### config.mk
export PLATFORM = ihp-sg13g2
export DESIGN_NAME = nibble_serial_adder
export DESIGN_NICKNAME = d
export VERILOG_FILES = /design/src/rtl/nibble_serial_adder.sv
export SDC_FILE = /design/constraint.sdc
export NUM_CORES = 1
export LEC_CHECK = 0
export ABC_AREA = 1
export BUFFER_PORTS_ARGS = -buffer_cell sg13g2_buf_2
export CAP_MARGIN = 20
export CORE_MARGIN = 25
export CORE_UTILIZATION = 50
export CTS_BUF_LIST = sg13g2_buf_16
export CTS_CLUSTER_DIAMETER = 100
export DETAILED_ROUTE_END_ITERATION = 8
export PLACE_DENSITY_LB_ADDON = 0.25
export SYNTH_ARGS = -nofsm -noshare
export SYNTH_HDL_FRONTEND = slang
export SYNTH_SLANG_ARGS = --single-unit
### constraint.sdc
create_clock -name clk -period 3.2 [get_ports clk]
set_input_delay 0.32 -clock clk [delete_from_list [all_inputs] [get_ports clk]]
set_output_delay 0.32 -clock clk [all_outputs]
set_load 0.02 [all_outputs]
### src/rtl/nibble_serial_adder.sv
// Serial adder: adds two W-bit operands one nibble per cycle, holding the
// result with a valid/ready handshake until the consumer pops it.
module nibble_serial_adder #(
  parameter int NIBBLES = 4
) (
  input  logic                   clk,
  input  logic                   rst,
  input  logic                   in_valid,
  output logic                   in_ready,
  input  logic [4*NIBBLES-1:0]   a,
  input  logic [4*NIBBLES-1:0]   b,
  input  logic                   cin,
  output logic                   out_valid,
  input  logic                   out_ready,
  output logic [4*NIBBLES-1:0]   sum,
  output logic                   cout,
  output logic                   ovf,
  output logic                   busy
);

  localparam int W     = 4 * NIBBLES;
  localparam int IDX_W = (NIBBLES > 1) ? $clog2(NIBBLES) : 1;

  typedef enum logic [1:0] {IDLE, RUN, DONE} state_t;

  state_t             state_q, state_d;
  logic [W-1:0]       a_q, a_d, b_q, b_d, sum_q, sum_d;
  logic               carry_q, carry_d, cout_q, cout_d, ovf_q, ovf_d;
  logic [IDX_W-1:0]   idx_q, idx_d;

  logic [3:0]         nib_a, nib_b;
  logic [4:0]         slice;
  logic [3:0]         low3;
  logic               last;

  always_ff @(posedge clk) begin
    if (rst) begin
      state_q <= IDLE;
      a_q     <= '0;
      b_q     <= '0;
      sum_q   <= '0;
      carry_q <= 1'b0;
      cout_q  <= 1'b0;
      ovf_q   <= 1'b0;
      idx_q   <= '0;
    end else begin
      state_q <= state_d;
      a_q     <= a_d;
      b_q     <= b_d;
      sum_q   <= sum_d;
      carry_q <= carry_d;
      cout_q  <= cout_d;
      ovf_q   <= ovf_d;
      idx_q   <= idx_d;
    end
  end

  // One 4-bit ripple slice; low3 exposes the carry into bit 3 for overflow.
  always_comb begin
    nib_a = a_q[idx_q*4 +: 4];
    nib_b = b_q[idx_q*4 +: 4];
    slice = {1'b0, nib_a} + {1'b0, nib_b} + {4'b0, carry_q};
    low3  = {1'b0, nib_a[2:0]} + {1'b0, nib_b[2:0]} + {3'b0, carry_q};
    last  = (idx_q == IDX_W'(NIBBLES - 1));
  end

  always_comb begin
    state_d = state_q;
    a_d     = a_q;
    b_d     = b_q;
    sum_d   = sum_q;
    carry_d = carry_q;
    cout_d  = cout_q;
    ovf_d   = ovf_q;
    idx_d   = idx_q;
    case (state_q)
      IDLE: begin
        if (in_valid) begin
          a_d     = a;
          b_d     = b;
          carry_d = cin;
          idx_d   = '0;
          state_d = RUN;
        end
      end
      RUN: begin
        sum_d[idx_q*4 +: 4] = slice[3:0];
        carry_d             = slice[4];
        if (last) begin
          cout_d  = slice[4];
          ovf_d   = low3[3] ^ slice[4];
          idx_d   = '0;
          state_d = DONE;
        end else begin
          idx_d = idx_q + 1'b1;
        end
      end
      DONE: begin
        if (out_ready) state_d = IDLE;
      end
      default: state_d = IDLE;
    endcase
  end

  assign in_ready  = (state_q == IDLE);
  assign out_valid = (state_q == DONE);
  assign busy      = (state_q != IDLE);
  assign sum       = sum_q;
  assign cout      = cout_q;
  assign ovf       = ovf_q;

endmodule

* Word level (Yosys, flattened, before mapping)
Cells that the tools add are included.
** Word-level totals
- Register bits after elaboration :: 55
- Input port bits :: 37
- Word-level logic and storage cells :: 42
- Output and inout port bits :: 21
** Cells by class
- Eq/ne operators :: 6
- Bitwise gates (word level) :: 1
- Muxes and demuxes :: 10
- Shift-type cells :: 4
- Reductions and logical operators :: 7
- Add/subtract/negate cells :: 6
** Operators by type and width (count)
- 4-bit negation with 34-bit output :: 1
- 4-bit by 34-bit variable shift with 16-bit output (first input constant) :: 1
- 4-bit by 34-bit indexed part select with 16-bit output :: 1
- 16-bit by 5-bit indexed part select with 4-bit output :: 2
- 16-bit bitwise mux :: 1
- 2-bit two-way mux :: 5
- 2-bit case mux with 3 select lines :: 1
- 2-bit AND reduction :: 3
- 4-bit by 4-bit adder with 5-bit output :: 1
- 5-bit by 1-bit adder with 5-bit output :: 1
- 3-bit by 3-bit adder with 4-bit output :: 1
- 4-bit by 1-bit adder with 4-bit output :: 1
- 2-bit equality test (second input constant) :: 2
- 2-bit != test (second input constant) :: 2
- 2-bit case mux with 2 select lines :: 1
- 2-bit nonzero test :: 2
- 3-bit AND reduction :: 1
- 2-bit by 1-bit adder with 2-bit output (second input constant) :: 1
- 2-bit by 1-bit equality test with 1-bit output (second input constant) :: 1
- 2-bit zero test :: 1
- 2-bit by 1-bit != test with 1-bit output (second input constant) :: 1
- 1-bit case mux with 2 select lines :: 1
- 1-bit two-way mux :: 1
- 1-bit bitwise XOR :: 1

* Longest topological paths before layout
Gate-level depths: netlist of run 1.
- Depth after elaboration :: 5
- Gate-level depth with buffers :: 14
- Mapped depth without buffers :: 13

* Worst setup path before layout of run 1
No wires, ideal clock.
- Kind :: reg-to-reg
- From :: reg idx_q[0]
- To :: reg sum_q[3], in the netlist sum[3]
- Cell stages (with the launch flop) :: 11
- Clock period less this slack :: 1316 ps
- Path buffers :: 1
- Path slack :: 1884 ps
- Required time :: 3069 ps
- Library setup time :: 131 ps
- Arrival :: 1185 ps
- Cells stage by stage :: dfrbpq_1 > buf_8 > nand2_1 > o21ai_1 > nor2_2 > xnor2_1 > o21ai_1 > nand2_2 > nand2_2 > xor2_1 > a21oi_1
** Between the ends
- Longest elaborated chain between the ends :: 5
** Ends and longest elaborated chain
- from (decl) :: RTL line 29 : logic [IDX_W-1:0] idx_q, idx_d;
- from (signal assigned) :: RTL line 54 : idx_q <= idx_d;
- 16-bit by 5-bit indexed part select with 4-bit output (on tied branches) :: RTL line 60, 61
- 4-bit by 4-bit adder with 5-bit output :: RTL line 62 : slice = {1'b0, nib_a} + {1'b0, nib_b} + {4'b0, carry_q};
- 5-bit by 1-bit adder with 5-bit output :: RTL line 62
- 4-bit by 34-bit indexed part select with 16-bit output :: RTL line 87 : sum_d[idx_q*4 +: 4] = slice[3:0];
- 16-bit bitwise mux * :: RTL line 87
- to (signal assigned) :: RTL line 50 : sum_q <= sum_d;
- to (decl) :: RTL line 27 : logic [W-1:0] a_q, a_d, b_q, b_d, sum_q, sum_d;
Mark *: on every way between the ends. The rest lies on a longest branch, timed or not.
A chain may end at the register's enable or synchronous reset.

* Worst setup path after layout of run 1
- From :: reg idx_q[0]
- To :: reg sum_q[11], in the netlist sum[11]
The elaborated chain is that of the path after synthesis.

==> results.ini, run 1 <==
[outcome]
result_of_the_run = completed

[synth]
synthesis.area_um2 = 4790
synthesis.yosys.warnings = 1
synth_largest_type_area_fraction = 0.562
yosys_register_bits = 55
netlist.top_cell.by_area = dfrbpq_1
yosysSeqAreaShare = 0.562
syn-instance-count = 307
synth.area.top_cells = dfrbpq_1, o21ai_1, a21oi_1
synth_cell_types = 22
postSynthAreaPerCell_um2 = 15.6

[die]
row_count = 25
boundaryPins = 58
floorplan.core_area_um2 = 9210
die_width_um = 148
die_area_um2 = 21900
initial_utilization = 0.520
nWellTaps = 0
die-height_um = 148

[clocking]
cts.repair.resized = 0
cts_max_level = 3
cts.repair_timing.setup_buffer_count = 0
cts_root_buf = buf_16
clock_path_buffers = 2
cts_buffers = 9
tritoncts = done
worstSkewPairLatency_ns = 0.16
post_cts_hold_buffer_count = 0
tritoncts_num_sinks = 55
cts.clk_slew.worst_paths_ns = 0.02

[cells_and_area]
antenna_cells = 0
area.sequential_um2 = 2690
leading_cell_type_in_the_layout_fill_and_taps_excluded = buf_2
fillerInstances = 472
multi_input_area_um2 = 1680
area_delta_synth_final_pct = 27.4
final_cell_mix = buf_2, dfrbpq_1, tiehi
final_nets = 469
layout-drive-gt1-share = 0.169

[critical_path]
worst_setup_path_endpoint = sum[11]
crit_chain = buf_1 -> nor2_2 -> buf_1 -> nand2_1 -> o21ai_1 -> nor2_1 -> xnor2_1 -> o21ai_1 -> nand2_2 -> nand2_2 -> xor2_1 -> a21oi_1
startpoint = idx_q[0]
path_max_fanout = 7
worstPathArrival_ns = 1.78
worst_path_dominant_cell_family = simple AND/OR/NAND/NOR gates
worst-path-buf-inv = 2
endpoint_kind = flip-flop
r2r_setup_slack_ns = 1.46
r2r_start = idx_q[0]
critical_path.slowest_cell = dfrbpq_1
r2r_cells = 12
reg_to_reg_end = sum[11]
critical_path_depth = 12
type_of_the_setup_path_with_the_least_slack = flip-flop to flip-flop
critical_path.max_stage_delay_ns = 0.22
critPathRequiredTime_ns = 3.23
crit_path_start_kind = flip-flop

[sta]
pins_over_their_fanout_limit = 0
finalHoldViolCount = 0
grt_setup_unrepaired = false
clock.fmax_mhz = 574
fin_worst_skew_ns = 0.00164
layout_worst_path_cycle_share = 0.545
tightestPinTransition_ns = 0.327
period_minus_slack_ns = 1.74
worst_slew_margin_rel = 0.870
final_max_slew_viol_count = 0
final-setup-viol-count = 0
setup_tns_ns = 0

[global_routing]
global_route.overflow_total = 0
first_global_vias = 2293
grt_pass1_wl_um = 14800
track_usage = 0.0618
antenna_found_initial = 0
largest_net_degree_at_the_start_of_global_routing = 9

[power_and_ir_drop]
total_leakage_power_nw = 228
total_power_mw = 1.76
power_density_nw_per_um2 = 289
irDropWorstVdd_v = 0.00290

[place]
place.detailed.hpwl_um = 7620
gp_congestion = 0.520
portBuffers = 57

[routing]
antenna_left = 0
dr.pass1.iters = 4
drt_drc_violations_left = 0
drt_iter0_drc = 117
wl_per_cell_um = 22.2
viasPerCell = 5.29
totalWireLength_um = 9580
overall_via_count_from_detail_route = 2281

[job]
max_cap_viol_count = 0

[hold_path]
min_delay_path_class = flip-flop to flip-flop

## tightest hold or removal path, stage by stage, from the launching register on
cell      delay [ns]
dfrbpq_1        0.17
nand2_1         0.04
o21ai_1         0.04
## routing by layer
layer	vias to the layer above	global-route usage	wire length, um
Metal1	1245	-	-
Metal2	996	0.162	5250
Metal3	40	0.0929	4110
Metal4	0	0	218
Metal5	-	0	0
## worst min path at each step
stage | from | endpoint | cells after the start
2_1_floorplan | b_q[5] | b_q[5] | 2
3_3_place_gp | sum[12] | sum[12] | 2
3_5_place_dp | sum[14] | sum[14] | 2
4_1_cts | sum[14] | sum[14] | 2
5_1_grt | rst | carry_q | 2
6_report | sum[14] | sum[14] | 2
## cell families (layout without fill, tap and decap cells)
group | Yosys count | count (layout) | share of synthesized area
AO/OA/AOI/OAI | 114 | 114 | 0.219
XOR/XNOR | 6 | 6 | 0.0182
buffers and inverters | 64 | 134 | 0.0863
flip-flops | 55 | 55 | 0.562
other | 1 | 55 | 0.00151
AND/OR/NAND/NOR | 67 | 67 | 0.112
## synthesized netlist by cell type
cell type,instances
a22oi_1,6
dfrbpq_1,55
nand2_1,33
or2_1,1
xnor2_1,3
inv_4,1
o21ai_1,54
buf_1,13
inv_1,48
tiehi,1
nand3_1,9
a221oi_1,1
nand2b_1,2
buf_8,2
nor2_1,11
nor3_1,1
nor2_2,3
xor2_1,3
and2_1,1
a21oi_1,53
nand2_2,3
nor2b_1,3
## final cells by class
| type | count | share of cell area |
|---|---|---|
| tie cells | 55 | 0.0654 |
| flip-flops and latches | 55 | 0.441 |
| repair buffers | 75 | 0.106 |
| multi-input cells | 187 | 0.275 |
| inverters | 49 | 0.0446 |
| clock buffers | 9 | 0.0669 |
| clock inverters | 1 | 0.000892 |
## power by group
part	total (mW)	internal (mW)	switching, mW
registers	1.01	0.987	0.0190
logic	0.155	0.0548	0.0999
clock network	0.601	0.409	0.191
## state kept, by name (all words and copies together) (netlist names)
name	cells
a_q	16
cout	1
ovf	1
state_q	2
carry_q	1
b_q	16
sum	16
idx_q	2
## per-stage QoR
step           setup slack [ns]  instances   util  cell area [um^2]  hold slack (ns)
2_1_floorplan              1.88        361      -              5180            0.271
3_3_place_gp               1.62        421  0.618              5690            0.277
3_5_place_dp               1.52        421  0.618              5690            0.280
4_1_cts                    1.48        431  0.663              6100            0.288
5_1_grt                    1.30        431  0.663              6100            0.298
6_report                   1.46        431  0.663              6100            0.284
No activity file was read; power rests on OpenSTA's default activity.
==> inputs of run 2 (changes only) <==
clock period = 1.65 ns   (was 3.2 ns; I/O delays follow)
==> results.ini, run 2 (synthesized netlist as in run 1, its figures left out) <==
[critical_path]
critical_path.slowest_cell = dfrbpq_2
worst_path_dominant_cell_family = simple AND/OR/NAND/NOR gates
worst-path-buf-inv = 1
type_of_the_setup_path_with_the_least_slack = flip-flop to flip-flop
critical_path_depth = 12
critical_path.max_stage_delay_ns = 0.21
r2r_start = idx_q[0]
reg_to_reg_end = sum[7]
path_max_fanout = 8
critPathRequiredTime_ns = 1.68
r2r_cells = 12
crit_chain = buf_2 -> nor2_2 -> nand2_1 -> nand2_1 -> nor2_1 -> nor2_1 -> a21oi_1 -> o21ai_1 -> nand2_2 -> nand2_2 -> xor2_1 -> a21oi_1
endpoint_kind = flip-flop
r2r_setup_slack_ns = 0.12
crit_path_start_kind = flip-flop
worstPathArrival_ns = 1.55

[cells_and_area]
antenna_cells = 0
final_cell_mix = buf_2, tiehi, o21ai_1
utilization = 0.669
area_delta_synth_final_pct = 28.5
layout-drive-gt1-share = 0.174
leading_cell_type_in_the_layout_fill_and_taps_excluded = buf_2
multi_input_area_um2 = 1680
area.sequential_um2 = 2700
final-instance-count-excl-fill = 438
final_nets = 476
fillerInstances = 482
layout.cell_area.non_filler_um2 = 6160

[sta]
pins_over_their_fanout_limit = 0
clock.fmax_mhz = 655
grt_setup_unrepaired = false
setup_tns_ns = 0
final_max_slew_viol_count = 0
finalHoldViolCount = 0
worst_slew_margin_rel = 0.862
layout_worst_path_cycle_share = 0.926
tightestPinTransition_ns = 0.347
final-setup-viol-count = 0
fin_worst_skew_ns = 0.00367
period_minus_slack_ns = 1.53

[die]
floorplan.core_area_um2 = 9210
die-height_um = 148
row_count = 25
die_width_um = 148
boundaryPins = 58
initial_utilization = 0.520
nWellTaps = 0
die_area_um2 = 21900

[clocking]
worstSkewPairLatency_ns = 0.16
cts_max_level = 3
post_cts_hold_buffer_count = 0
cts_buffers = 9
cts_root_buf = buf_16
tritoncts_num_sinks = 55
clock_path_buffers = 2
tritoncts = done
cts.clk_slew.worst_paths_ns = 0.02

[global_routing]
largest_net_degree_at_the_start_of_global_routing = 9
track_usage = 0.0608
antenna_found_initial = 0
global_route.overflow_total = 0
first_global_vias = 2348
grt_pass1_wl_um = 14700

[place]
number_of_placed_instances_taps_included = 427
gp_congestion = 0.521
post_dp_cell_area_um2 = 5740
portBuffers = 57
place.detailed.hpwl_um = 7520

[routing]
totalWireLength_um = 9560
drt_iter0_drc = 99
drt_drc_violations_left = 0
route.top_layer_used = Metal4
viasPerCell = 5.19
routedLengthmetal2_um = 5170
dr.pass1.iters = 5
metal4_wirelength_um = 215
antenna_left = 0
wl_per_cell_um = 21.8
overall_via_count_from_detail_route = 2274
metal3WireLength_um = 4170

[power_and_ir_drop]
p_clk_frac = 0.341
power_switching_uw = 602
seq_power_share = 0.570
p_comb_frac = 0.089
power_density_nw_per_um2 = 556
internal-power_mw = 2.82
power_switching_share = 0.176
irDropWorstVdd_v = 0.00918
total_leakage_power_nw = 222

[hold_path]
min_delay_path_class = input pin to flip-flop
worst_min_delay_path_endpoint = state_q[0]
min-delay-start = rst
hold-path-cell-count = 2

[outcome]
result_of_the_run = completed

[job]
max_cap_viol_count = 0

==> run 2: cell count changes in the layout (fill, tap and decap cells not counted) <==
cell	before	now
dfrbpq_1	55	53
dfrbpq_2	0	2
buf_2	57	58
buf_1	18	24
==> run 2: stage by stage <==
stage / setup WS, ns / total power, mW / hold WS (ns)
2_1_floorplan: 0.334 / 2.15 / 0.218
3_3_place_gp: 0.151 / 2.26 / 0.277
3_5_place_dp: 0.111 / 2.26 / 0.283
4_1_cts: 0.101 / 3.44 / 0.139
5_1_grt: 0.00457 / 3.54 / 0.141
6_report: 0.123 / 3.42 / 0.154
==> run 2: power by group through the flow <==
stage | Clock (mW) | Combinational [mW] | Sequential, mW
2_1_floorplan | 0 | 0.194 | 1.96
3_3_place_gp | 0 | 0.293 | 1.96
3_5_place_dp | 0 | 0.300 | 1.96
4_1_cts | 1.19 | 0.304 | 1.95
5_1_grt | 1.24 | 0.344 | 1.96
6_report | 1.17 | 0.304 | 1.95
==> run 2: worst max path at each step <==
| stage | from | end |
|---|---|---|
| floorplan | idx_q[0] | sum[3] |
| global placement | idx_q[1] | sum[7] |
| detailed placement | idx_q[1] | sum[7] |
| CTS | idx_q[1] | sum[7] |
| global route | idx_q[0] | sum[3] |
| finish | idx_q[0] | sum[7] |
==> run 2: cell type report <==
| class | count | area share |
|---|---|---|
| tie cells | 55 | 0.0648 |
| flip-flops and latches | 55 | 0.438 |
| repair buffers | 82 | 0.114 |
| multi-input cells | 187 | 0.272 |
| clock inverters | 1 | 0.000884 |
| clock buffers | 9 | 0.0663 |
| inverters | 49 | 0.0442 |
==> run 2: layer usage <==
metal / track usage / vias to the layer above
Metal5: 0 / -
Metal4: 0.00148 / 0
Metal3: 0.0969 / 26
Metal2: 0.151 / 990
Metal1: - / 1258
==> run 2: what timing repair did <==
item,in CTS,in global routing
resized for setup,0,2
setup buffers,0,1
setup endpoints to repair,0,6
==> inputs of run 3 (changes only) <==
clock period = 1.85 ns   (was 1.65 ns; I/O delays follow)
==> results.ini, run 3 (synthesized netlist as in run 1, its figures left out) <==
[sta]
pins_over_their_fanout_limit = 0
finalHoldViolCount = 0
final-setup-viol-count = 0
clock.fmax_mhz = 633
tightestPinTransition_ns = 0.319
pnr_worst_setup_slack_ns = 0.270
period_minus_slack_ns = 1.58
layout_worst_path_cycle_share = 0.854
fin_worst_skew_ns = 0.00225
setup_tns_ns = 0
worst_slew_margin_rel = 0.873
grt_setup_unrepaired = false
final_max_slew_viol_count = 0

[routing]
drt_iter0_drc = 109
wl_per_cell_um = 22.5
routedLengthmetal2_um = 5170
metal4_wirelength_um = 328
totalWireLength_um = 9730
drt_drc_violations_left = 0
overall_via_count_from_detail_route = 2307
metal3WireLength_um = 4220
viasPerCell = 5.33
dr.pass1.iters = 4
antenna_left = 0

[clocking]
cts.repair.resized = 0
cts_buffers = 9
cts_max_level = 3
cts_root_buf = buf_16
cts.clk_slew.worst_paths_ns = 0.02
tritoncts = done
tritoncts_num_sinks = 55
worstSkewPairLatency_ns = 0.16
clock_path_buffers = 2
cts.repair_timing.setup_buffer_count = 0
post_cts_hold_buffer_count = 0

[die]
row_count = 25
die-height_um = 148
boundaryPins = 58
floorplan.core_area_um2 = 9210
initial_utilization = 0.520
die_area_um2 = 21900
die_width_um = 148
nWellTaps = 0

[global_routing]
track_usage = 0.0637
antenna_found_initial = 0
largest_net_degree_at_the_start_of_global_routing = 9
global_route.overflow_total = 0
grt_pass1_wl_um = 15400
first_global_vias = 2423

[critical_path]
type_of_the_setup_path_with_the_least_slack = flip-flop to flip-flop
path_max_fanout = 8
worst-path-buf-inv = 1
crit_path_start_kind = flip-flop
worstPathArrival_ns = 1.61
worst_path_dominant_cell_family = simple AND/OR/NAND/NOR gates
critical_path.max_stage_delay_ns = 0.29
crit_chain = buf_1 -> nand3_1 -> nand2_1 -> nor2_1 -> nor2_1 -> a21oi_1 -> o21ai_1 -> nand2_2 -> nand2_2 -> xor2_1 -> a21oi_1
critPathRequiredTime_ns = 1.88
critical_path.slowest_cell = dfrbpq_1
endpoint_kind = flip-flop

[cells_and_area]
area_delta_synth_final_pct = 27.7
layout-drive-gt1-share = 0.171
antenna_cells = 0
final_cell_mix = buf_2, dfrbpq_1, tiehi
leading_cell_type_in_the_layout_fill_and_taps_excluded = buf_2
layout.cell_area.non_filler_um2 = 6120
final_nets = 471

[place]
gp_congestion = 0.523
portBuffers = 57
place.detailed.hpwl_um = 7930
post_dp_cell_area_um2 = 5710
pre_cts_slack_ns = 0.312

[power_and_ir_drop]
total_leakage_power_nw = 223
irDropWorstVdd_v = 0.00710
power_density_nw_per_um2 = 498

[job]
max_cap_viol_count = 0

[outcome]
result_of_the_run = completed

[hold_path]
min_delay_path_class = input pin to flip-flop

-- run 3: path summary, 6_finish.rpt --
kind           endpoint  cells after the start  slack (ns)     start
min          state_q[0]                      2        0.18       rst
max reg2reg      sum[7]                     11        0.27  idx_q[0]
min reg2reg     sum[14]                      2        0.29   sum[14]
max              sum[7]                     11        0.27  idx_q[0]
-- run 3: power by group --
part           internal [mW]  switching, mW
combinational         0.0960          0.175
clock                  0.708          0.325
sequential              1.71         0.0346
total                   2.51          0.535
-- run 3: metal layers --
metal | vias to the layer above | part of all wire | track usage
Metal1 | 1253 | - | -
Metal5 | - | 0.0015 | 0
Metal2 | 1014 | 0.53 | 0.162
Metal3 | 38 | 0.43 | 0.0990
Metal4 | 2 | 0.034 | 0.00127
-- run 3: layout make-up --
cell class,count,area (um^2)
clock buffers,9,408
clock inverters,1,5.44
fillers,489,3090
inverters,49,272
multi-input cells,187,1680
flip-flops and latches,55,2690
tie cells,55,399
repair buffers,77,664
-- run 3: per-stage QoR --
| stage | util | power (mW) | hold WS, ns | std cells |
|---|---|---|---|---|
| floorplan | - | 1.92 | 0.238 | 361 |
| global placement | 0.620 | 2.01 | 0.278 | 423 |
| detailed placement | 0.620 | 2.02 | 0.280 | 423 |
| CTS | 0.665 | 3.06 | 0.165 | 433 |
| global route | 0.665 | 3.16 | 0.176 | 433 |
| finish | 0.665 | 3.05 | 0.179 | 433 |
-- run 3: worst register-to-register path: stages (launching register included) --
cell	delay, ns
dfrbpq_1	0.29
buf_1	0.17
nand3_1	0.12
nand2_1	0.06
nor2_1	0.05
nor2_1	0.09
a21oi_1	0.08
o21ai_1	0.18
nand2_2	0.10
nand2_2	0.05
xor2_1	0.18
a21oi_1	0.09
